This run uses the IHP SG13G2 PDK with a modified .lib file. The gates' delay, capacitance and power values were changed, so the results differ from those of the original IHP SG13G2. The other PDK files (.lef, .gds, wire RC) are unchanged.

**src/rtl/mc_pkg.sv**
```systemverilog
// rtl/mc_pkg.sv - shared encodings for the multicycle control unit
package mc_pkg;

  typedef enum logic [2:0] {
    ST_FETCH  = 3'd0,
    ST_DECODE = 3'd1,
    ST_EXEC   = 3'd2,
    ST_MEM    = 3'd3,
    ST_WB     = 3'd4,
    ST_HALT   = 3'd5
  } state_e;

  localparam logic [4:0] FUNC_AND = 5'b00000;
  localparam logic [4:0] FUNC_ADD = 5'b00001;
  localparam logic [4:0] FUNC_SUB = 5'b00010;
  localparam logic [4:0] FUNC_LW  = 5'b00011;
  localparam logic [4:0] FUNC_SW  = 5'b00100;
  localparam logic [4:0] FUNC_BEQ = 5'b00101;
  localparam logic [4:0] FUNC_J   = 5'b00110;

  localparam logic [1:0] TYP_R   = 2'b00;
  localparam logic [1:0] TYP_S   = 2'b01;
  localparam logic [1:0] TYP_I14 = 2'b10;
  localparam logic [1:0] TYP_J   = 2'b11;

  typedef enum logic [2:0] {
    CLS_ALU = 3'd0,
    CLS_LW  = 3'd1,
    CLS_SW  = 3'd2,
    CLS_BEQ = 3'd3,
    CLS_J   = 3'd4,
    CLS_ILL = 3'd5
  } cls_e;

  localparam logic [1:0] PC_INC    = 2'b00;
  localparam logic [1:0] PC_BRANCH = 2'b01;
  localparam logic [1:0] PC_JUMP   = 2'b10;

  function automatic logic [4:0] instr_func(input logic [31:0] ins);
    return ins[31:27];
  endfunction

  function automatic logic [1:0] instr_typ(input logic [31:0] ins);
    return ins[2:1];
  endfunction

endpackage

```
**src/rtl/mc_decoder.sv**
```systemverilog
// rtl/mc_decoder.sv - combinational func/typ decode into class and ALU selects
module mc_decoder
  import mc_pkg::*;
(
  input  logic [4:0] func,
  input  logic [1:0] typ,
  output cls_e       cls,
  output logic [4:0] alu_func,
  output logic [1:0] alu_typ,
  output logic       illegal
);

  always_comb begin
    cls      = CLS_ILL;
    alu_func = func;
    alu_typ  = typ;
    case (func)
      FUNC_AND: if (typ != TYP_J) cls = CLS_ALU;
      FUNC_ADD: if (typ == TYP_R || typ == TYP_I14) cls = CLS_ALU;
      FUNC_SUB: if (typ == TYP_R || typ == TYP_S) cls = CLS_ALU;
      // Memory ops compute rs1+imm; BEQ compares by subtraction.
      FUNC_LW: begin
        if (typ == TYP_I14) cls = CLS_LW;
        alu_func = FUNC_ADD;
        alu_typ  = TYP_I14;
      end
      FUNC_SW: begin
        if (typ == TYP_I14) cls = CLS_SW;
        alu_func = FUNC_ADD;
        alu_typ  = TYP_I14;
      end
      FUNC_BEQ: begin
        if (typ == TYP_I14) cls = CLS_BEQ;
        alu_func = FUNC_SUB;
        alu_typ  = TYP_R;
      end
      FUNC_J: if (typ == TYP_J) cls = CLS_J;
      default: cls = CLS_ILL;
    endcase
    illegal = (cls == CLS_ILL);
  end

endmodule

```
**src/rtl/mc_control_unit.sv**
```systemverilog
// rtl/mc_control_unit.sv - multicycle FETCH/DECODE/EXEC/MEM/WB sequencer ahead of the ALU
// Optional retired/stall counters are built when MC_PERF_COUNTERS_EN is defined.
module mc_control_unit
  import mc_pkg::*;
#(
  parameter int unsigned MEM_TIMEOUT = 200,
  parameter int unsigned TIMEOUT_W   = 8
) (
  input  logic        clk,
  input  logic        reset,
  input  logic [31:0] instr,
  input  logic        mem_ready,
  input  logic        eq,
  output logic [4:0]  alu_func,
  output logic [1:0]  alu_typ,
  output logic        pc_write,
  output logic [1:0]  pc_src,
  output logic        ir_write,
  output logic        mem_read,
  output logic        mem_write,
  output logic        reg_write,
  output logic        wb_src,
  output logic [2:0]  state,
  output logic        illegal,
  output logic        timeout
`ifdef MC_PERF_COUNTERS_EN
  ,
  output logic [31:0] retired_cnt,
  output logic [31:0] stall_cnt
`endif
);

  state_e               state_q, state_d;
  cls_e                 cls_q, cls_d;
  logic [4:0]           alu_func_q, alu_func_d;
  logic [1:0]           alu_typ_q, alu_typ_d;
  logic                 illegal_q, illegal_d;
  logic                 timeout_q, timeout_d;
  logic [TIMEOUT_W-1:0] wait_q, wait_d;
  logic                 waiting;
  logic                 wait_hit;

  cls_e       dec_cls;
  logic [4:0] dec_alu_func;
  logic [1:0] dec_alu_typ;
  logic       dec_illegal;
  logic       unused_instr_bits;

  assign unused_instr_bits = ^{instr[26:3], instr[0]};

  mc_decoder u_decoder (
    .func     (instr_func(instr)),
    .typ      (instr_typ(instr)),
    .cls      (dec_cls),
    .alu_func (dec_alu_func),
    .alu_typ  (dec_alu_typ),
    .illegal  (dec_illegal)
  );

  // The counter stops advancing at MEM_TIMEOUT, so it never needs to wrap.
  assign wait_hit = (MEM_TIMEOUT != 0) && (wait_q == TIMEOUT_W'(MEM_TIMEOUT));

  always_comb begin
    state_d    = state_q;
    cls_d      = cls_q;
    alu_func_d = alu_func_q;
    alu_typ_d  = alu_typ_q;
    illegal_d  = illegal_q;
    timeout_d  = timeout_q;
    waiting    = 1'b0;
    pc_write   = 1'b0;
    pc_src     = PC_INC;
    ir_write   = 1'b0;
    mem_read   = 1'b0;
    mem_write  = 1'b0;
    reg_write  = 1'b0;
    wb_src     = 1'b0;

    case (state_q)
      ST_FETCH: begin
        if (mem_ready) begin
          mem_read = 1'b1;
          ir_write = 1'b1;
          pc_write = 1'b1;
          pc_src   = PC_INC;
          state_d  = ST_DECODE;
        end else if (wait_hit) begin
          timeout_d = 1'b1;
          state_d   = ST_HALT;
        end else begin
          mem_read = 1'b1;
          waiting  = 1'b1;
        end
      end
      ST_DECODE: begin
        cls_d = dec_cls;
        if (dec_illegal) begin
          illegal_d = 1'b1;
          state_d   = ST_HALT;
        end else begin
          alu_func_d = dec_alu_func;
          alu_typ_d  = dec_alu_typ;
          if (dec_cls == CLS_J) begin
            pc_write = 1'b1;
            pc_src   = PC_JUMP;
            state_d  = ST_FETCH;
          end else begin
            state_d = ST_EXEC;
          end
        end
      end
      ST_EXEC: begin
        case (cls_q)
          CLS_BEQ: begin
            pc_write = eq;
            pc_src   = PC_BRANCH;
            state_d  = ST_FETCH;
          end
          CLS_ALU:         state_d = ST_WB;
          CLS_LW, CLS_SW:  state_d = ST_MEM;
          default:         state_d = ST_HALT;
        endcase
      end
      ST_MEM: begin
        if (mem_ready) begin
          mem_read  = (cls_q == CLS_LW);
          mem_write = (cls_q == CLS_SW);
          state_d   = (cls_q == CLS_LW) ? ST_WB : ST_FETCH;
        end else if (wait_hit) begin
          timeout_d = 1'b1;
          state_d   = ST_HALT;
        end else begin
          mem_read  = (cls_q == CLS_LW);
          mem_write = (cls_q == CLS_SW);
          waiting   = 1'b1;
        end
      end
      ST_WB: begin
        reg_write = 1'b1;
        wb_src    = (cls_q == CLS_LW);
        state_d   = ST_FETCH;
      end
      default: state_d = ST_HALT;
    endcase

    // Reset must silence every strobe even if mem_ready lands in the same cycle.
    if (reset) begin
      pc_write  = 1'b0;
      ir_write  = 1'b0;
      mem_read  = 1'b0;
      mem_write = 1'b0;
      reg_write = 1'b0;
      wb_src    = 1'b0;
      pc_src    = PC_INC;
      waiting   = 1'b0;
    end

    wait_d = wait_q;
    if (state_d != state_q) begin
      wait_d = '0;
    end else if (waiting && wait_q != '1) begin
      wait_d = wait_q + TIMEOUT_W'(1);
    end
  end

  always_ff @(posedge clk) begin
    if (reset) begin
      state_q    <= ST_FETCH;
      cls_q      <= CLS_ALU;
      alu_func_q <= '0;
      alu_typ_q  <= '0;
      illegal_q  <= 1'b0;
      timeout_q  <= 1'b0;
      wait_q     <= '0;
    end else begin
      state_q    <= state_d;
      cls_q      <= cls_d;
      alu_func_q <= alu_func_d;
      alu_typ_q  <= alu_typ_d;
      illegal_q  <= illegal_d;
      timeout_q  <= timeout_d;
      wait_q     <= wait_d;
    end
  end

`ifdef MC_PERF_COUNTERS_EN
  logic [31:0] retired_cnt_q, retired_cnt_d;
  logic [31:0] stall_cnt_q, stall_cnt_d;
  logic        retire_evt;

  assign retire_evt = (state_d == ST_FETCH) && (state_q != ST_FETCH) && (state_q != ST_HALT);

  always_comb begin
    retired_cnt_d = retired_cnt_q + (retire_evt ? 32'd1 : 32'd0);
    stall_cnt_d   = stall_cnt_q + (waiting ? 32'd1 : 32'd0);
  end

  always_ff @(posedge clk) begin
    if (reset) begin
      retired_cnt_q <= '0;
      stall_cnt_q   <= '0;
    end else begin
      retired_cnt_q <= retired_cnt_d;
      stall_cnt_q   <= stall_cnt_d;
    end
  end

  assign retired_cnt = retired_cnt_q;
  assign stall_cnt   = stall_cnt_q;
`endif

  assign state    = state_q;
  assign alu_func = alu_func_q;
  assign alu_typ  = alu_typ_q;
  assign illegal  = illegal_q;
  assign timeout  = timeout_q;

endmodule

```
**config.mk**
```make
export PLATFORM = ihp-sg13g2
export DESIGN_NAME = mc_control_unit
export DESIGN_NICKNAME = d
export VERILOG_FILES = /design/src/rtl/mc_pkg.sv /design/src/rtl/mc_decoder.sv /design/src/rtl/mc_control_unit.sv
export SDC_FILE = /design/constraint.sdc
export NUM_CORES = 1
export LEC_CHECK = 0
export BUFFER_PORTS_ARGS = -buffer_cell sg13g2_buf_2
export CAP_MARGIN = 25
export CORE_AREA = 20 20 96 99
export CTS_CLUSTER_DIAMETER = 200
export CTS_CLUSTER_SIZE = 5
export DETAILED_ROUTE_END_ITERATION = 12
export DIE_AREA = 0 0 116 119
export GPL_ROUTABILITY_DRIVEN = 0
export LIB_FILES = /design/modified/sg13g2_stdcell_typ_1p20V_25C.lib
export PLACE_DENSITY = 0.78
export RECOVER_POWER = 25
export SLEW_MARGIN = 25
export SYNTH_ARGS = -nofsm -noshare
export SYNTH_HDL_FRONTEND = slang
export SYNTH_SLANG_ARGS = --single-unit
```
**constraint.sdc**
```tcl
create_clock -name clk -period 2.3 [get_ports clk]
set_input_delay 0.115 -clock clk [delete_from_list [all_inputs] [get_ports clk]]
set_output_delay 0.115 -clock clk [all_outputs]
set_load 0.02 [all_outputs]
```
**ihp-sg13g2_excerpts/config.mk**
```make
# Some lines of ihp-sg13g2/config.mk
# The design's config.mk overrides what is set with ?=.
export DONT_USE_CELLS += \
sg13g2_lgcp_1 \
sg13g2_sighold \
sg13g2_slgcp_1 \
sg13g2_dfrbp_2
export MIN_ROUTING_LAYER    ?= Metal2
export MAX_ROUTING_LAYER    ?= Metal5
```
**ihp-sg13g2_excerpts/tech.lef**
```lef
# Some lines of ihp-sg13g2/lef/sg13g2_tech.lef
LAYER Metal2
  TYPE ROUTING ;
  DIRECTION VERTICAL ;
  PITCH 0.48 ;
  WIDTH 0.20 ;
END Metal2
LAYER Metal3
  TYPE ROUTING ;
  DIRECTION HORIZONTAL ;
  PITCH 0.42 ;
  WIDTH 0.20 ;
END Metal3
LAYER Metal4
  TYPE ROUTING ;
  DIRECTION VERTICAL ;
  PITCH 0.48 ;
  WIDTH 0.20 ;
END Metal4
LAYER Metal5
  TYPE ROUTING ;
  DIRECTION HORIZONTAL ;
  PITCH 0.42 ;
  WIDTH 0.20 ;
END Metal5
# Some lines of ihp-sg13g2/lef/sg13g2_stdcell.lef
SITE CoreSite
  CLASS CORE ;
  SIZE 0.48 BY 3.78 ;
END CoreSite
```
**ihp-sg13g2_excerpts/setRC.tcl**
```tcl
# Some lines of ihp-sg13g2/setRC.tcl
# kohm/um and pF/um, for estimates until the routed wires are extracted.
set_layer_rc -layer Metal2 -resistance 2.53519E-03 -capacitance 1.69121E-04
set_layer_rc -layer Metal3 -resistance 1.54329E-03 -capacitance 1.82832E-04
set_layer_rc -layer Metal4 -resistance 6.31424E-04 -capacitance 1.66454E-04
set_layer_rc -layer Metal5 -resistance 6.84051E-04 -capacitance 8.57431E-05
set_wire_rc -signal -resistance 2.07259E-03 -capacitance 1.73072E-04
set_wire_rc -clock -resistance 2.48603E-03 -capacitance 1.44812E-04
```
**ihp-sg13g2_excerpts/modified/cells.lib**
```liberty
/* modified .lib (not the original values) */
/* An excerpt, not the whole library; the values are the modified ones that the flow read. Cells:
   for some kinds of gate, the type with the most total area after synthesis of the first run. It
   also covers part of the worst setup path after synthesis of the first run. Delay tables are given
   for some arcs of that path, cut to the rows and columns near its slews and loads. Where several
   tables fit an arc's edges, the slowest sets its delay; tables that set no delay on this path are
   left out. Further tables are examples, with their first few index points only. Other cells,
   attributes and tables are omitted. */
/* /design/modified/sg13g2_stdcell_typ_1p20V_25C.lib (modified) */
library (sg13g2_stdcell_typ_1p20V_25C) {
  delay_model : table_lookup;
  capacitive_load_unit (1,pf);
  leakage_power_unit : "1pW";
  time_unit : "1ns";
  voltage_unit : "1V";
  nom_voltage : 1.2;
  power_lut_template (POWER_7x7ds1) {
    variable_1 : input_transition_time;
    variable_2 : total_output_net_capacitance;
  }
  lu_table_template (TIMING_DELAY_7x7ds1) {
    variable_1 : input_net_transition;
    variable_2 : total_output_net_capacitance;
  }
  power_lut_template (passive_POWER_7x1ds1) {
    variable_1 : input_transition_time;
  }
  cell (sg13g2_a21oi_1) {
    area : 9.072;
    cell_leakage_power : 128.214;
    pin (Y) {
      direction : "output";
      function : "!((A1*A2)+B1)";
      internal_power () {
        related_pin : "B1";
        rise_power (POWER_7x7ds1) {
          index_1 ("0.0186, 0.0966, 0.174");
          index_2 ("0.001, 0.0234");
          values ( \
            "0.00138901, 0.00166615", \
            "0.00135219, 0.00151201", \
            "0.00144758, 0.00146459" \
          );
        }
      }
    }
    pin (A1) {
      direction : "input";
      capacitance : 0.00367698;
    }
    pin (A2) {
      direction : "input";
      capacitance : 0.00372038;
    }
    pin (B1) {
      direction : "input";
      capacitance : 0.00351151;
    }
  }
  cell (sg13g2_a22oi_1) {
    area : 10.8486;
    pin (Y) {
      direction : "output";
      function : "!((A1*A2)+(B1*B2))";
      timing () {
        related_pin : "B1";
        timing_sense : negative_unate;
        timing_type : combinational;
        when : "(A1 * !A2)";
        cell_fall (TIMING_DELAY_7x7ds1) {
          index_1 ("0.0966, 0.174");
          index_2 ("0.001, 0.0234");
          values ( \
            "0.0813424, 0.212219", \
            "0.100937, 0.251695" \
          );
        }
      }
    }
    pin (A1) {
      direction : "input";
      capacitance : 0.0037864;
    }
    pin (A2) {
      direction : "input";
      capacitance : 0.00377674;
    }
    pin (B1) {
      direction : "input";
      capacitance : 0.0037062;
    }
    pin (B2) {
      direction : "input";
      capacitance : 0.00367878;
    }
  }
  cell (sg13g2_and2_1) {
    area : 9.072;
    cell_leakage_power : 121.097;
    pin (X) {
      direction : "output";
      function : "(A*B)";
      timing () {
        related_pin : "A";
        timing_sense : positive_unate;
        timing_type : combinational;
        cell_rise (TIMING_DELAY_7x7ds1) {
          index_1 ("0.0186, 0.0966");
          index_2 ("0.001, 0.0234, 0.039");
          values ( \
            "0.102761, 0.209377, 0.277117", \
            "0.152655, 0.26078, 0.328402" \
          );
        }
      }
    }
    pin (A) {
      direction : "input";
      capacitance : 0.00269511;
    }
    pin (B) {
      direction : "input";
      capacitance : 0.00268829;
    }
  }
  cell (sg13g2_buf_16) {
    area : 45.36;
    cell_leakage_power : 1329.97;
    pin (X) {
      direction : "output";
      function : "A";
      timing () {
        related_pin : "A";
        timing_sense : positive_unate;
        timing_type : combinational;
        cell_rise (TIMING_DELAY_7x7ds1) {
          index_1 ("0.174, 0.3294, 0.6408");
          index_2 ("0.001, 0.3744, 0.624");
          values ( \
            "0.203005, 0.335758, 0.411047", \
            "0.264075, 0.40415, 0.478834", \
            "0.348008, 0.505685, 0.579255" \
          );
        }
      }
    }
    pin (A) {
      direction : "input";
      capacitance : 0.0228469;
    }
  }
  cell (sg13g2_dfrbpq_1) {
    area : 48.9888;
    cell_leakage_power : 541.147;
    pin (Q) {
      direction : "output";
      function : "IQ";
      timing () {
        related_pin : "CLK";
        timing_sense : non_unate;
        timing_type : rising_edge;
        cell_rise (TIMING_DELAY_7x7ds1) {
          index_1 ("0.0186, 0.0966, 0.174");
          index_2 ("0.039, 0.0648");
          values ( \
            "0.368172, 0.468071", \
            "0.421356, 0.520758", \
            "0.456853, 0.556239" \
          );
        }
      }
    }
    pin (CLK) {
      direction : "input";
      capacitance : 0.00362828;
      internal_power () {
        rise_power (passive_POWER_7x1ds1) {
          index_1 ("0.0186, 0.0966");
          values ( \
            "0.0102735, 0.00991427" \
          );
        }
      }
    }
    pin (D) {
      direction : "input";
      capacitance : 0.0018597;
    }
    pin (RESET_B) {
      direction : "input";
      capacitance : 0.00666352;
    }
    ff (IQ,IQN) {
      clear : "RESET_B'";
      clocked_on : "CLK";
      next_state : "D";
    }
  }
  cell (sg13g2_inv_1) {
    area : 5.4432;
    cell_leakage_power : 51.0326;
    pin (Y) {
      direction : "output";
      function : "!(A)";
      timing () {
        related_pin : "A";
        timing_sense : negative_unate;
        timing_type : combinational;
        cell_rise (TIMING_DELAY_7x7ds1) {
          index_1 ("0.0186, 0.0966");
          index_2 ("0.001, 0.0234");
          values ( \
            "0.0351656, 0.145174", \
            "0.0681151, 0.217818" \
          );
        }
      }
    }
    pin (A) {
      direction : "input";
      capacitance : 0.00286745;
    }
  }
  cell (sg13g2_mux2_1) {
    area : 18.144;
    cell_leakage_power : 226.632;
    pin (X) {
      direction : "output";
      function : "(!S*A0)+(S*A1)";
      timing () {
        related_pin : "A0";
        timing_sense : positive_unate;
        timing_type : combinational;
        cell_rise (TIMING_DELAY_7x7ds1) {
          index_1 ("0.0186, 0.0966, 0.174");
          index_2 ("0.001, 0.0234, 0.039");
          values ( \
            "0.087094, 0.164946, 0.213881", \
            "0.126244, 0.204463, 0.253504", \
            "0.152886, 0.232089, 0.281288" \
          );
        }
      }
    }
    pin (A0) {
      direction : "input";
      capacitance : 0.00291958;
    }
    pin (A1) {
      direction : "input";
      capacitance : 0.00302884;
    }
    pin (S) {
      direction : "input";
      capacitance : 0.00530283;
    }
  }
  cell (sg13g2_nand2b_1) {
    area : 9.072;
    cell_leakage_power : 75.8846;
    pin (Y) {
      direction : "output";
      function : "!(!A_N*B)";
      timing () {
        related_pin : "A_N";
        timing_sense : positive_unate;
        timing_type : combinational;
        cell_rise (TIMING_DELAY_7x7ds1) {
          index_1 ("0.174, 0.3294");
          index_2 ("0.001, 0.0234");
          values ( \
            "0.176749, 0.287384", \
            "0.225948, 0.340302" \
          );
        }
      }
    }
    pin (A_N) {
      direction : "input";
      capacitance : 0.00213007;
    }
    pin (B) {
      direction : "input";
      capacitance : 0.0028741;
    }
  }
  cell (sg13g2_nor3_1) {
    area : 9.072;
    cell_leakage_power : 58.0013;
    pin (Y) {
      direction : "output";
      function : "!(A+B+C)";
      timing () {
        related_pin : "B";
        timing_sense : negative_unate;
        timing_type : combinational;
        cell_rise (TIMING_DELAY_7x7ds1) {
          index_1 ("0.0186, 0.0966");
          index_2 ("0.001, 0.0234, 0.039");
          values ( \
            "0.109133, 0.413352, 0.622601", \
            "0.147619, 0.457308, 0.66712" \
          );
        }
      }
      internal_power () {
        related_pin : "C";
        rise_power (POWER_7x7ds1) {
          index_1 ("0.0186, 0.0966, 0.174");
          index_2 ("0.001, 0.0234");
          values ( \
            "0.00350529, 0.00389087", \
            "0.00334599, 0.00363771", \
            "0.00348496, 0.00357191" \
          );
        }
      }
    }
    pin (A) {
      direction : "input";
      capacitance : 0.00382394;
    }
    pin (B) {
      direction : "input";
      capacitance : 0.00383827;
    }
    pin (C) {
      direction : "input";
      capacitance : 0.00368143;
    }
  }
  cell (sg13g2_o21ai_1) {
    area : 9.072;
    cell_leakage_power : 144.37;
    pin (Y) {
      direction : "output";
      function : "!((A1+A2)*B1)";
      timing () {
        related_pin : "A1";
        timing_sense : negative_unate;
        timing_type : combinational;
        cell_rise (TIMING_DELAY_7x7ds1) {
          index_1 ("0.0186, 0.0966");
          index_2 ("0.001, 0.0234, 0.039");
          values ( \
            "0.0868939, 0.290715, 0.430279", \
            "0.123953, 0.332842, 0.472774" \
          );
        }
      }
    }
    pin (A1) {
      direction : "input";
      capacitance : 0.0047876;
    }
    pin (A2) {
      direction : "input";
      capacitance : 0.00474365;
    }
    pin (B1) {
      direction : "input";
      capacitance : 0.00455767;
    }
  }
  cell (sg13g2_or4_1) {
    area : 14.5152;
    cell_leakage_power : 111.698;
    pin (X) {
      direction : "output";
      function : "(A+B+C+D)";
      timing () {
        related_pin : "B";
        timing_sense : positive_unate;
        timing_type : combinational;
        cell_fall (TIMING_DELAY_7x7ds1) {
          index_1 ("0.0186, 0.0966, 0.174");
          index_2 ("0.001, 0.0234");
          values ( \
            "0.253855, 0.375561", \
            "0.290991, 0.412917", \
            "0.31872, 0.4415" \
          );
        }
      }
    }
    pin (A) {
      direction : "input";
      capacitance : 0.00279488;
    }
    pin (B) {
      direction : "input";
      capacitance : 0.00269692;
    }
    pin (C) {
      direction : "input";
      capacitance : 0.00266154;
    }
    pin (D) {
      direction : "input";
      capacitance : 0.00257287;
    }
  }
  cell (sg13g2_tiehi) {
    area : 7.2576;
    cell_leakage_power : 48.1949;
    pin (L_HI) {
      direction : "output";
      function : "1";
    }
  }
  cell (sg13g2_xor2_1) {
    area : 14.5152;
    cell_leakage_power : 146.005;
    pin (X) {
      direction : "output";
      function : "(A^B)";
      timing () {
        related_pin : "B";
        timing_sense : positive_unate;
        timing_type : combinational;
        when : "!A";
        cell_rise (TIMING_DELAY_7x7ds1) {
          index_1 ("0.0186, 0.0966");
          index_2 ("0.001, 0.0234");
          values ( \
            "0.143729, 0.390426", \
            "0.203858, 0.454725" \
          );
        }
      }
    }
    pin (A) {
      direction : "input";
      capacitance : 0.00735395;
    }
    pin (B) {
      direction : "input";
      capacitance : 0.00657358;
    }
  }
}
```
Results with the modified .lib:
# Yosys cells after proc, flatten, opt, wreduce, memory -nomap -nowiden
# Cells that the tools add are included.
dict set report totals {
  ff_bits 23
  inputBits 36
  output_inout_bits 20
  word_cells 94
}
dict set report op_classes {
  n_addsub 1
  n_eq_ne 22
  muxes 48
  bitwise_logic 2
  reduce_logical 14
}
# operator count
set ops {}
lappend ops {{two-way mux 3 bit} 11}
lappend ops {{two-way mux 1 bit} 25}
lappend ops {{case mux 3 bit (7 select lines)} 1}
lappend ops {{== test 5 x 3 -> 1 bit, second input constant} 3}
lappend ops {{case mux 3 bit (5 select lines)} 1}
lappend ops {{== test 3 x 2 -> 1 bit, second input constant} 4}
lappend ops {{== test 5 x 2 -> 1 bit, second input constant} 2}
lappend ops {{case mux 5 bit (2 select lines)} 1}
lappend ops {{== test 3 bit, second input constant} 3}
lappend ops {{case mux 3 bit (3 select lines)} 1}
lappend ops {{adder 8 x 1 -> 8 bit, second input constant} 1}
lappend ops {{== test 8 bit, second input constant} 1}
lappend ops {{two-way mux 2 bit} 4}
lappend ops {{inequality test 8 bit, second input constant} 1}
lappend ops {{case mux 2 bit (2 select lines)} 2}
lappend ops {{OR reduction 2 bit} 4}
lappend ops {{== test 3 x 1 -> 1 bit, second input constant} 2}
lappend ops {{zero test 3 bit} 2}
lappend ops {{== test 5 x 1 -> 1 bit, second input constant} 1}
lappend ops {{zero test 5 bit} 1}
lappend ops {{== test 2 bit, second input constant} 2}
lappend ops {{AND reduction 2 bit} 2}
lappend ops {{inequality test 3 bit} 1}
lappend ops {{case mux 1 bit (3 select lines)} 1}
lappend ops {{8 further kinds} 10}

# Longest topological paths before layout
# Gate-level depths: netlist of the first run.
dict set report depth {
  depth_word 10
  depth_mapped 7
  ltp_nobuf 5
}

# Cells and area by module
# From an unflattened synthesis of the first run, not the netlist that was laid out.
dict set report unflattened {
  hier_cells 227
  hier_area_um2 3167.8
}
# module instances cells_per_inst area_each_um2 seq_area_each_um2
set by_module_without_submodules {}
lappend by_module_without_submodules {mc_control_unit 1 185 2756.0 1126.7}
lappend by_module_without_submodules {mc_decoder 1 42 411.8 0.0}

# Worst setup path after synthesis of the first run
# Ideal clock, no wire load.
dict set report synth_path {
  path_kind {register to register}
  start {register state_q[1], in the netlist state[1]}
  end {register wait_q[1]}
  setup_time_ns 0.209
  t_arrival_ns 1.929
  required_time_ns 2.091
  slack_ns 0.162
  stages_incl_launch_ff 8
  n_path_buf 2
  synth_period_minus_slack_ns 2.138
  cell_sequence {dfrbpq_1 -> buf_16 -> xor2_1 -> nand2b_1 -> a22oi_1 -> or4_1 -> buf_4 -> nor3_1}
}
dict set report synth_via {
  elab_chain_cells 5
  word_cells_on_any_way 15
  classes_between {eq/ne: 5; mux: 6; reduce/logical: 4}
}
# element line_no
set synth_lines {}
lappend synth_lines {{start, declared} mc_control_unit.sv:33} ;# state_e state_q, state_d;
lappend synth_lines {{start signal, assigned} mc_control_unit.sv:176} ;# state_q <= state_d;
lappend synth_lines {{two-way mux 3 bit, or another cell as far along} {mc_control_unit.sv:87, mc_control_unit.sv:129}}
lappend synth_lines {{two-way mux 3 bit, or another cell as far along} mc_control_unit.sv:125} ;# if (mem_ready) begin
lappend synth_lines {{case mux 3 bit (5 select lines) / two-way mux 1 bit (equally long branches)} --}
lappend synth_lines {{inequality test 3 bit / two-way mux 1 bit (equally long branches)} {mc_control_unit.sv:159, mc_control_unit.sv:147}}
lappend synth_lines {{OR reduction 2 bit (no line) / logical AND 1 bit (equally long branches)} --}
lappend synth_lines {{end signal, assigned} mc_control_unit.sv:182} ;# wait_q <= wait_d;
lappend synth_lines {{end, declared} mc_control_unit.sv:39} ;# logic [TIMEOUT_W-1:0] wait_q, wait_d;
# Parallel ways exist; a longest one is shown, timed or not.
# A chain may end at the register's enable or synchronous reset.

# Worst setup path in the final report of the first run
dict set report layout_path {
  start {register wait_q[3]}
  end {output mem_write}
}
dict set report layout_via {
  elab_chain_cells 5
}
# element line_no
set layout_lines {}
lappend layout_lines {{== test 8 bit} mc_control_unit.sv:61} ;# assign wait_hit = (MEM_TIMEOUT != 0) && (wait_q == TIMEOUT_W'(MEM_TIMEOUT));
lappend layout_lines {{two-way mux 1 bit} mc_control_unit.sv:129} ;# end else if (wait_hit) begin
lappend layout_lines {{two-way mux 1 bit} mc_control_unit.sv:125}
lappend layout_lines {{two-way mux 1 bit} mc_control_unit.sv:79} ;# case (state_q)
lappend layout_lines {{two-way mux 1 bit} mc_control_unit.sv:147} ;# if (reset) begin
lappend layout_lines {{end, declared} mc_control_unit.sv:20} ;# output logic mem_write,
# No other way between the ends.

# Use of the excerpt's cells after synthesis of the first run
# cell_type count total_area_um2
set synth_cells_by_type {}
lappend synth_cells_by_type {dfrbpq_1 23 1126.7}
lappend synth_cells_by_type {a21oi_1 18 163.3}
lappend synth_cells_by_type {nor3_1 17 154.2}
lappend synth_cells_by_type {and2_1 10 90.7}
lappend synth_cells_by_type {inv_1 15 81.6}
lappend synth_cells_by_type {nand2b_1 9 81.6}
lappend synth_cells_by_type {o21ai_1 9 81.6}
lappend synth_cells_by_type {mux2_1 3 54.4}
lappend synth_cells_by_type {buf_16 1 45.4}
lappend synth_cells_by_type {or4_1 3 43.5}
lappend synth_cells_by_type {xor2_1 3 43.5}
lappend synth_cells_by_type {a22oi_1 3 32.5}
lappend synth_cells_by_type {tiehi 1 7.3}
lappend synth_cells_by_type {{types not in the excerpt (20)} 84 845.5}
lappend synth_cells_by_type {total 199 2852.1}

# Cell delays on the worst setup path before layout of the first run
# Ideal clock, no wire load.
dict set report synth_launch {
  path_kind {register to register}
  launch_clk_at_ns 0.0000
}
# cell_type arc edge_in_out input_slew_ns fanout load_pF arc_delay_ns t_out_ns
set synth_arcs {}
lappend synth_arcs {dfrbpq_1 {CLK to Q} {rise to rise} 0.0000 2 0.0432 0.3719 0.3719}
lappend synth_arcs {buf_16 {A to X} {rise to rise} 0.2537 10 0.0366 0.2474 0.6193}
lappend synth_arcs {xor2_1 {B to X} {rise to rise} 0.0587 3 0.0121 0.2980 0.9172}
lappend synth_arcs {nand2b_1 {A_N to Y} {rise to rise} 0.2480 2 0.0089 0.2397 1.1569}
lappend synth_arcs {a22oi_1 {B1 to Y} {rise to fall} 0.1027 2 0.0065 0.1155 1.2724}
lappend synth_arcs {or4_1 {B to X} {fall to fall} 0.1263 1 0.0048 0.3221 1.5945}
lappend synth_arcs {buf_4 {A to X} {fall to fall} 0.0677 8 0.0340 0.1877 1.7822}
lappend synth_arcs {nor3_1 {B to Y} {fall to rise} 0.0717 1 0.0018 0.1470 1.9292}
dict set report synth_capture {
  t_arrival_ns 1.9292
  required_time_ns 2.0908
  slack_ns 0.1617
}

Results with the modified .lib:
==> results of run 1 <==
==> path summary, 6_finish.rpt <==
check,end,slack [ns],cells past startpoint
max reg2reg,wait_q[0]$_SDFFE_PP0P_,0.18,5
min,alu_typ[0]$_SDFFE_PP0P_,0.09,3
max,mem_write,0.11,6
min reg2reg,alu_func[3]$_SDFFE_PP0P_,0.42,1
==> logic make-up (layout without fill, tap and decap cells) <==
group	count (synthesis)	in the layout	share of synthesized area, %
AO/OA/AOI/OAI	39	39	14.1
AND/OR/NAND/NOR	106	106	35.0
flip-flops	23	23	39.5
multiplexers	3	3	1.91
buffers and inverters	23	73	7.19
other	1	23	0.254
XOR/XNOR	4	4	2.04
==> what timing repair did <==
item | CTS | global route
pin swaps | 0 | 3
setup endpoints to repair | 3 | 14
setup buffers | 0 | 5
hold buffers | 0 | 0
resized for setup | 2 | 15
==> per-stage QoR <==
stage                     hold slack (ns)  power (mW)
after detailed placement            0.403       0.880
final                              0.0943        1.06
after floorplan                     0.288       0.793
after global placement              0.398       0.878
after CTS                          0.0928        1.05
after global routing                0.109        1.12
==> layout by cell type (no fill, tap or decap), types with 14 or more instances in the layout <==
cell       n
a21oi_1   18
buf_1     28
buf_2     23
dfrbpq_1  17
inv_1     14
nor2_1    20
nor3_1    16
tiehi     23
==> final cells by class <==
cell class / count / share of cell area [%]
Multi-Input combinational cell: 152 / 44.5
Sequential cell: 23 / 33.0
Timing Repair Buffer: 52 / 12.8
Tie cell: 23 / 4.84
Inverter: 15 / 2.42
Clock buffer: 6 / 2.37
==> worst reg2reg max path, delay by kind of cell, from the launching register on <==
kind / cells / stage delay, ns
DFF: 1 / 0.35
and+or+nand+nor: 3 / 0.95
xor gates and xnor gates: 2 / 0.62
==> registers in the layout, summed over array words and instances (netlist names) <==
| name | flops |
|---|---|
| cls_q | 3 |
| wait_q | 8 |
| alu_typ | 2 |
| timeout | 1 |
| illegal | 1 |
| alu_func | 5 |
| state | 3 |
==> layer usage <==
metal	part of all wire, %	wire length [um]
Metal3	43	2410
Metal5	0.16	9
Metal4	1.9	107
Metal2	55	3080
==> power by group through the flow <==
| stage | clock network, mW | logic [mW] | registers [mW] |
|---|---|---|---|
| 2_1_floorplan | 0 | 0.210 | 0.583 |
| 3_3_place_gp | 0 | 0.300 | 0.578 |
| 3_5_place_dp | 0 | 0.301 | 0.579 |
| 4_1_cts | 0.178 | 0.306 | 0.566 |
| 5_1_grt | 0.189 | 0.354 | 0.573 |
| 6_report | 0.170 | 0.319 | 0.570 |
==> impl_metrics.tcl, run 1 <==
set metrics [dict create \
    clkPwrFrac_pct 16.1 \
    vias 1536 \
    p_int_mw 0.710 \
    p_sw_mw 0.349 \
    worstSetupStartpoint "wait_q[3]$_SDFFE_PP0P_" \
    yosysTopAreaCell "dfrbpq_1" \
    path_clk_slew_ns 0.10 \
    p_seq_share_pct 53.8 \
    worstPathMaxFanout 5 \
    synth_common_cells "23 x dfrbpq_1, 21 x nor2_1, 18 x a21oi_1" \
    avgSynthCellArea_um2 14.3 \
    yosysUniqueCellTypes 33 \
    layout-drive-gt1-share_pct 17.3 \
    status "completed" \
    area_growth_syn_to_layout_pct 20.8 \
    io_pins 56 \
    startpoint_type "flop" \
    vias_per_cell 5.67 \
    finalClockSkew_ns 0.0140 \
    drc 0 \
    comb_power_share_pct 30.1 \
    grt_pass1_wl_mm 8.91 \
    ys.warnings.count 1 \
    cp_top_family "simple AND/OR/NAND/NOR gates" \
    required_ns 2.18 \
    row_count 20 \
    stdcell_count 271 \
    metal2_usage_pct 15.0 \
    grt_max_degree 9 \
    start_util_pct 49.7 \
    cts_sinks 23 \
    first_pass_iters 4 \
    fill_cells 339 \
    clkLatencyLatePin_ns 0.38 \
    peakVddDrop_uv 1500 \
    path_buf_inv 2 \
    placed_area_um2 3300 \
    synthesis.area_um2 2850 \
    diodes 0 \
    avgRoutedWirePerCell_um 20.7 \
    drt_iter0_drc 75 \
    port-buffer-count 30 \
    cp-end-kind "output pin" \
    min_path_type "in -> reg" \
    seqCellArea_um2 1140 \
    synthCells 199 \
    stdcell_area_um2 3450 \
    max-slew-margin-rel_pct 83.1 \
    die_h_um 119 \
    dp_hpwl_mm 4.40 \
    antenna_found_initial 0 \
    dp.cells 260 \
    taps 0 \
    cap_violations 0 \
    swShare_pct 33.0 \
    rsz0062_at_grt "no" \
    multi_input_area_um2 1530 \
    ant_nets 0 \
    worst-setup-path-type "reg -> out" \
    grt.total_usage_pct 5.67 \
    ys.flop_type "dfrbpq_1" \
    final_nets 308 \
    final_max_slew_viol_count 0 \
    worstPathArrival_ns 2.08 \
    design.core.area_um2 5730 \
    fin_util_pct 60.1 \
    fp.dieW_um 116 \
    hold_viol_final 0 \
    pre_cts_ws_ns 0.100 \
    leakage_nw 130 \
    r2r_start "state[1]$_SDFF_PP0_" \
    cp_slowest_cell "dfrbpq_2" \
    cts_max_level 2 \
    cts_buffer_depth 2 \
    setup_viol 0 \
    drv_fanout 0 \
    fin_crit_sh_pct 95.3 \
    cts_root_buf "buf_4" \
    drt_wl_total_mm 5.60 \
    die_area_um2 13800 \
    path_common_cell "buf_2" \
    first_global_vias 1540 \
    clock.fmax_mhz 456 \
    synth-seq-cells 23 \
    period_minus_slack_ns 2.19 \
    grt-busiest-layer "Metal2" \
    final.setup.tns_ns 0 \
    grtUsagemetal3_pct 8.63 \
    slowest_delay_ns 0.31 \
    cp_cell_sequence "nor2b_2 -> nand4_1 -> buf_2 -> o21ai_1 -> nor4_1 -> buf_2" \
    setup_ws_ns 0.107 \
    timing.hold.worst.start "instr[1]" \
    cts_inserted_buffers 5 \
    cts_tree "built" \
    synth_most_common_cell "dfrbpq_1" \
    ys_top_cells_by_area "dfrbpq_1 40%, a21oi_1 5.7%, nor3_1 5.4%, nor2_1 5.3%, and2_1 3.2%" \
    power_density_nw_per_um2 307 \
    max_slew.worst_pin.slew_ns 0.424 \
    overflow 0 \
    metal4_usage_pct 0 \
    synth_top_area_share_pct 39.5 \
    ys_seq_area_share_pct 39.5 \
]
Note: power is estimated with default switching activity, not from simulation.
==> run 2, diff against run 1 <==
Settings changed: CORE_AREA 20 20 96 99 to 20 20 101 104, DIE_AREA 0 0 116 119 to 0 0 121 124, PLACE_DENSITY 0.78 to 0.7.
Results with the modified .lib:
==> impl_metrics.tcl, run 2 (same netlist as run 1, synthesis figures left out) <==
set metrics [dict create \
    leakage_nw 164 \
    max-slew-margin-rel_pct 84.5 \
    start_util_pct 44.6 \
    first_global_vias 1598 \
    row_count 21 \
    top_register "wait_q" \
    clock.fmax_mhz 468 \
    setup_viol 0 \
    taps 0 \
    hold_viol_final 0 \
    most-common-layout-cells "29 x buf_1, 25 x buf_2, 23 x tiehi" \
    status "completed" \
    worstPathMaxFanout 8 \
    cts_inserted_buffers 5 \
    stdcell_area_um2 3430 \
    cts_root_buf "buf_4" \
    hold_depth 3 \
    die_area_um2 15000 \
    port-buffer-count 30 \
    dr_wl_metal3_mm 2.53 \
    ant_nets 0 \
    startpoint_type "flop" \
    grt.total_usage_pct 5.30 \
    grt_pass1_wl_mm 9.17 \
    vias_per_cell 5.56 \
    cap_violations 0 \
    drt_wl_total_mm 5.57 \
    area_growth_syn_to_layout_pct 20.4 \
    fin_crit_sh_pct 92.9 \
    design.core.area_um2 6400 \
    whs_ns 0.0788 \
    drv_fanout 0 \
    final_max_slew_viol_count 0 \
    finalPower_mw 1.05 \
    dp_hpwl_mm 4.35 \
    fin_util_pct 53.7 \
    worst-setup-path-type "reg -> out" \
    peakVddDrop_uv 4270 \
    overflow 0 \
    largest_reg_flops 8 \
    drc 0 \
    cts_sinks 23 \
    antenna_found_initial 0 \
    metal4_length_um 63 \
    cp-end-kind "output pin" \
    min_path_type "in -> reg" \
    hold_buffers 0 \
    path_clk_slew_ns 0.10 \
    final.setup.tns_ns 0 \
    grt_max_degree 9 \
    fp.dieW_um 121 \
    reg2regPathDepth 5 \
    required_ns 2.18 \
    avgRoutedWirePerCell_um 20.4 \
    cts_buffer_depth 2 \
    drt_iter0_drc 120 \
    period_minus_slack_ns 2.14 \
    layout_commonest_cell "buf_1" \
    worstPathArrival_ns 2.02 \
    cts_max_level 2 \
    finalClockSkew_ns 0.0140 \
    die_h_um 124 \
    clkLatencyLatePin_ns 0.38 \
    layout-drive-gt1-share_pct 16.1 \
    final_nets 310 \
    first_pass_iters 4 \
    cts_tree "built" \
    diodes 0 \
    power_density_nw_per_um2 306 \
    wl_metal2_mm 2.97 \
    vias 1517 \
    max_slew.worst_pin.slew_ns 0.388 \
    io_pins 56 \
    placed_area_um2 3270 \
]
run 2: cell types whose count changed in the layout (fill, tap and decap cells not counted), sizes merged:
cell  change
buf       +2
run 2: power breakdown:
| part | total, mW | switching [mW] | internal [mW] |
|---|---|---|---|
| clock network | 0.170 | 0.106 | 0.0644 |
| registers | 0.575 | 0.0353 | 0.540 |
| logic | 0.306 | 0.208 | 0.0980 |
run 2: worst max-delay path, cell delays in order (launching register included):
cell      delay, ns
dfrbpq_2       0.37
buf_1          0.23
nor2_1         0.21
and4_1         0.33
a22oi_1        0.12
a21oi_1        0.14
buf_2          0.23
run 2: metal layers:
metal / global-route usage, % / up-vias / share of wire [%]
Metal1: - / 849 / -
Metal2: 12.5 / 656 / 53
Metal5: 0 / - / 0
Metal3: 8.98 / 12 / 45
Metal4: 0 / 0 / 1.1
run 2: timing repair:
| item | 4_1_cts | 5_1_grt |
|---|---|---|
| pin swaps | 2 | 6 |
| gates resized for setup | 3 | 10 |
| endpoints found under the setup margin | 3 | 18 |
| setup buffers | 3 | 6 |
run 2: final timing paths:
check	startpoint	to	slack, ns
worst min-delay path	instr[1]	alu_typ[0]$_SDFFE_PP0P_	0.08
worst min register to register	alu_func[3]$_SDFFE_PP0P_	alu_func[3]$_SDFFE_PP0P_	0.42
worst max register to register	state[0]$_SDFF_PP0_	wait_q[2]$_SDFFE_PP0P_	0.19
worst max-delay path	state[2]$_SDFF_PP0_	pc_write	0.16
run 2: area by class of cell:
cell class,count,area [um2]
Clock buffer,6,81.6
Fill cell,400,2970
Inverter,15,85.3
Multi-Input combinational cell,152,1530
Sequential cell,23,1130
Tie cell,23,167
Timing Repair Buffer,54,443
run 2: metrics by stage:
| stage | worst slack [ns] | cells |
|---|---|---|
| 2_1_floorplan | 0.162 | 221 |
| 3_3_place_gp | 0.0394 | 258 |
| 3_5_place_dp | -0.00364 | 258 |
| 4_1_cts | 0.0000944 | 267 |
| 5_1_grt | -0.00128 | 273 |
| 6_report | 0.164 | 273 |
==> run 3, diff against run 2 <==
Settings changed: CORE_AREA 20 20 101 104 to 20 20 87 122, DIE_AREA 0 0 121 124 to 0 0 107 142, PLACE_DENSITY 0.7 to 0.69.
Results with the modified .lib:
==> impl_metrics.tcl, run 3 (same netlist as run 1, synthesis figures left out) <==
set metrics [dict create \
    status "completed" \
    peakVddDrop_uv 2570 \
    vias_per_cell 5.85 \
    hold_viol_final 0 \
    die_h_um 142 \
    r2r_start "state[0]$_SDFF_PP0_" \
    cts_buffer_depth 2 \
    reg2regPathDepth 5 \
    fin_util_pct 52.9 \
    r2r-end "wait_q[0]$_SDFFE_PP0P_" \
    final_nets 306 \
    power_density_nw_per_um2 305 \
    multi_input_area_um2 1550 \
    max_slew.worst_pin.slew_ns 0.440 \
    dp_hpwl_mm 4.59 \
    final.setup.tns_ns 0 \
    most-common-layout-cells "26 x buf_2, 23 x tiehi, 22 x buf_1" \
    antenna_found_initial 0 \
    period_minus_slack_ns 2.23 \
    drc 0 \
    slowest_delay_ns 0.39 \
    final_max_slew_viol_count 0 \
    port-buffer-count 30 \
    cp_slowest_cell "dfrbpq_1" \
    ant_nets 0 \
    leakage_nw 170 \
    seqCellArea_um2 1140 \
    stdcell_area_um2 3470 \
    fp.dieW_um 107 \
    cp_cell_sequence "buf_2 -> nor2_1 -> and4_1 -> a22oi_1 -> a21oi_1 -> buf_2" \
    clock.fmax_mhz 448 \
    grt_max_degree 9 \
    min_path_type "in -> reg" \
    largest_reg_flops 8 \
    top_register "wait_q" \
    io_pins 56 \
    layout-drive-gt1-share_pct 19.0 \
    first_pass_iters 4 \
    startpoint_type "flop" \
    start_util_pct 43.5 \
    max-slew-margin-rel_pct 82.4 \
    cts_inserted_buffers 5 \
    hold_depth 3 \
    taps 0 \
    cts_max_level 2 \
    dp.cells 258 \
    vias 1574 \
    worstPathMaxFanout 7 \
    ff2ff_setup_slack_ns 0.10 \
    path_common_cell "buf_2" \
    area_growth_syn_to_layout_pct 21.7 \
    rsz0062_at_grt "yes" \
    finalClockSkew_ns 0.0132 \
    row_count 26 \
    clkLatencyLatePin_ns 0.39 \
    drv_fanout 0 \
    worstPathArrival_ns 2.12 \
    cts_root_buf "buf_4" \
    die_area_um2 15200 \
    grt_pass1_wl_mm 8.81 \
    cp-end-kind "output pin" \
    fin_crit_sh_pct 97.0 \
    avgRoutedWirePerCell_um 21.3 \
    design.core.area_um2 6560 \
    drt_iter0_drc 98 \
    overflow 0 \
    cts_tree "built" \
    cts_sinks 23 \
    fill_cells 410 \
    placed_area_um2 3290 \
    hold_buffers 0 \
    path_clk_slew_ns 0.10 \
    drt_wl_total_mm 5.72 \
    required_ns 2.18 \
    timing.hold.worst.start "instr[1]" \
    diodes 0 \
    worst-setup-path-type "reg -> out" \
    hold_end "alu_typ[0]$_SDFFE_PP0P_" \
    cap_violations 0 \
    grt.total_usage_pct 5.34 \
    layout_commonest_cell "buf_2" \
    stdcell_count 269 \
    first_global_vias 1538 \
    setup_viol 0 \
]
-- run 3: cell types whose count changed in the layout (fill, tap and decap cells not counted), moves of 2 or more --
| cell | before | now |
|---|---|---|
| nor4_1 | 4 | 2 |
| dfrbpq_2 | 3 | 5 |
| buf_8 | 0 | 2 |
| nor4_2 | 1 | 3 |
| dfrbpq_1 | 20 | 18 |
| buf_1 | 29 | 22 |
-- run 3: area by class of cell --
type                    count  share of cell area [%]
repair buffers             50                    12.9
multi-input cells         152                    44.8
inverters                  15                    2.40
tie cells                  23                    4.81
flip-flops and latches     23                    32.7
clock buffers               6                    2.35
-- run 3: metrics by stage --
step / total power [mW] / hold slack, ns / setup slack (ns)
floorplan: 0.793 / 0.288 / 0.162
global placement: 0.884 / 0.399 / 0.132
detailed placement: 0.883 / 0.405 / 0.110
CTS: 1.06 / 0.0949 / 0.0216
global route: 1.11 / 0.0867 / -0.0774
finish: 1.06 / 0.100 / 0.0687
-- run 3: what timing repair did --
action	CTS	global route
pin swaps	1	8
endpoints found under the setup margin	3	8
gates resized for setup	5	14
endpoints found under the hold margin	0	0
setup buffers	1	4
-- run 3: routing by layer --
layer   vias up  track usage (%)  wire [um]
Metal3       28             7.77       2330
Metal1      842                -          -
Metal2      704             14.3       3310
Metal5        -                0          0
Metal4        0                0         83
-- run 3: worst max path at each step --
stage | from | end | slack, ns
after floorplan | state[1]$_SDFF_PP0_ | wait_q[1]$_SDFFE_PP0P_ | 0.16
after global placement | state[0]$_SDFF_PP0_ | alu_typ[0]$_SDFFE_PP0P_ | 0.13
after detailed placement | state[0]$_SDFF_PP0_ | wait_q[0]$_SDFFE_PP0P_ | 0.11
after CTS | state[0]$_SDFF_PP0_ | pc_src[1] | 0.02
after global routing | state[0]$_SDFF_PP0_ | wait_q[0]$_SDFFE_PP0P_ | -0.08
final | state[2]$_SDFF_PP0_ | pc_write | 0.07
-- run 3: worst max-delay path, delay by kind of cell, from the launching register on --
kind                   cells  cell delay (ns)
AND/OR/NAND/NOR            2             0.57
buffers and inverters      2             0.51
flip-flops                 1             0.39
AO/OA/AOI/OAI              2             0.25
-- run 3: report_power, final --
part	internal, mW	switching [mW]
Combinational	0.103	0.213
Sequential	0.539	0.0307
Clock	0.0644	0.109
Total	0.707	0.352
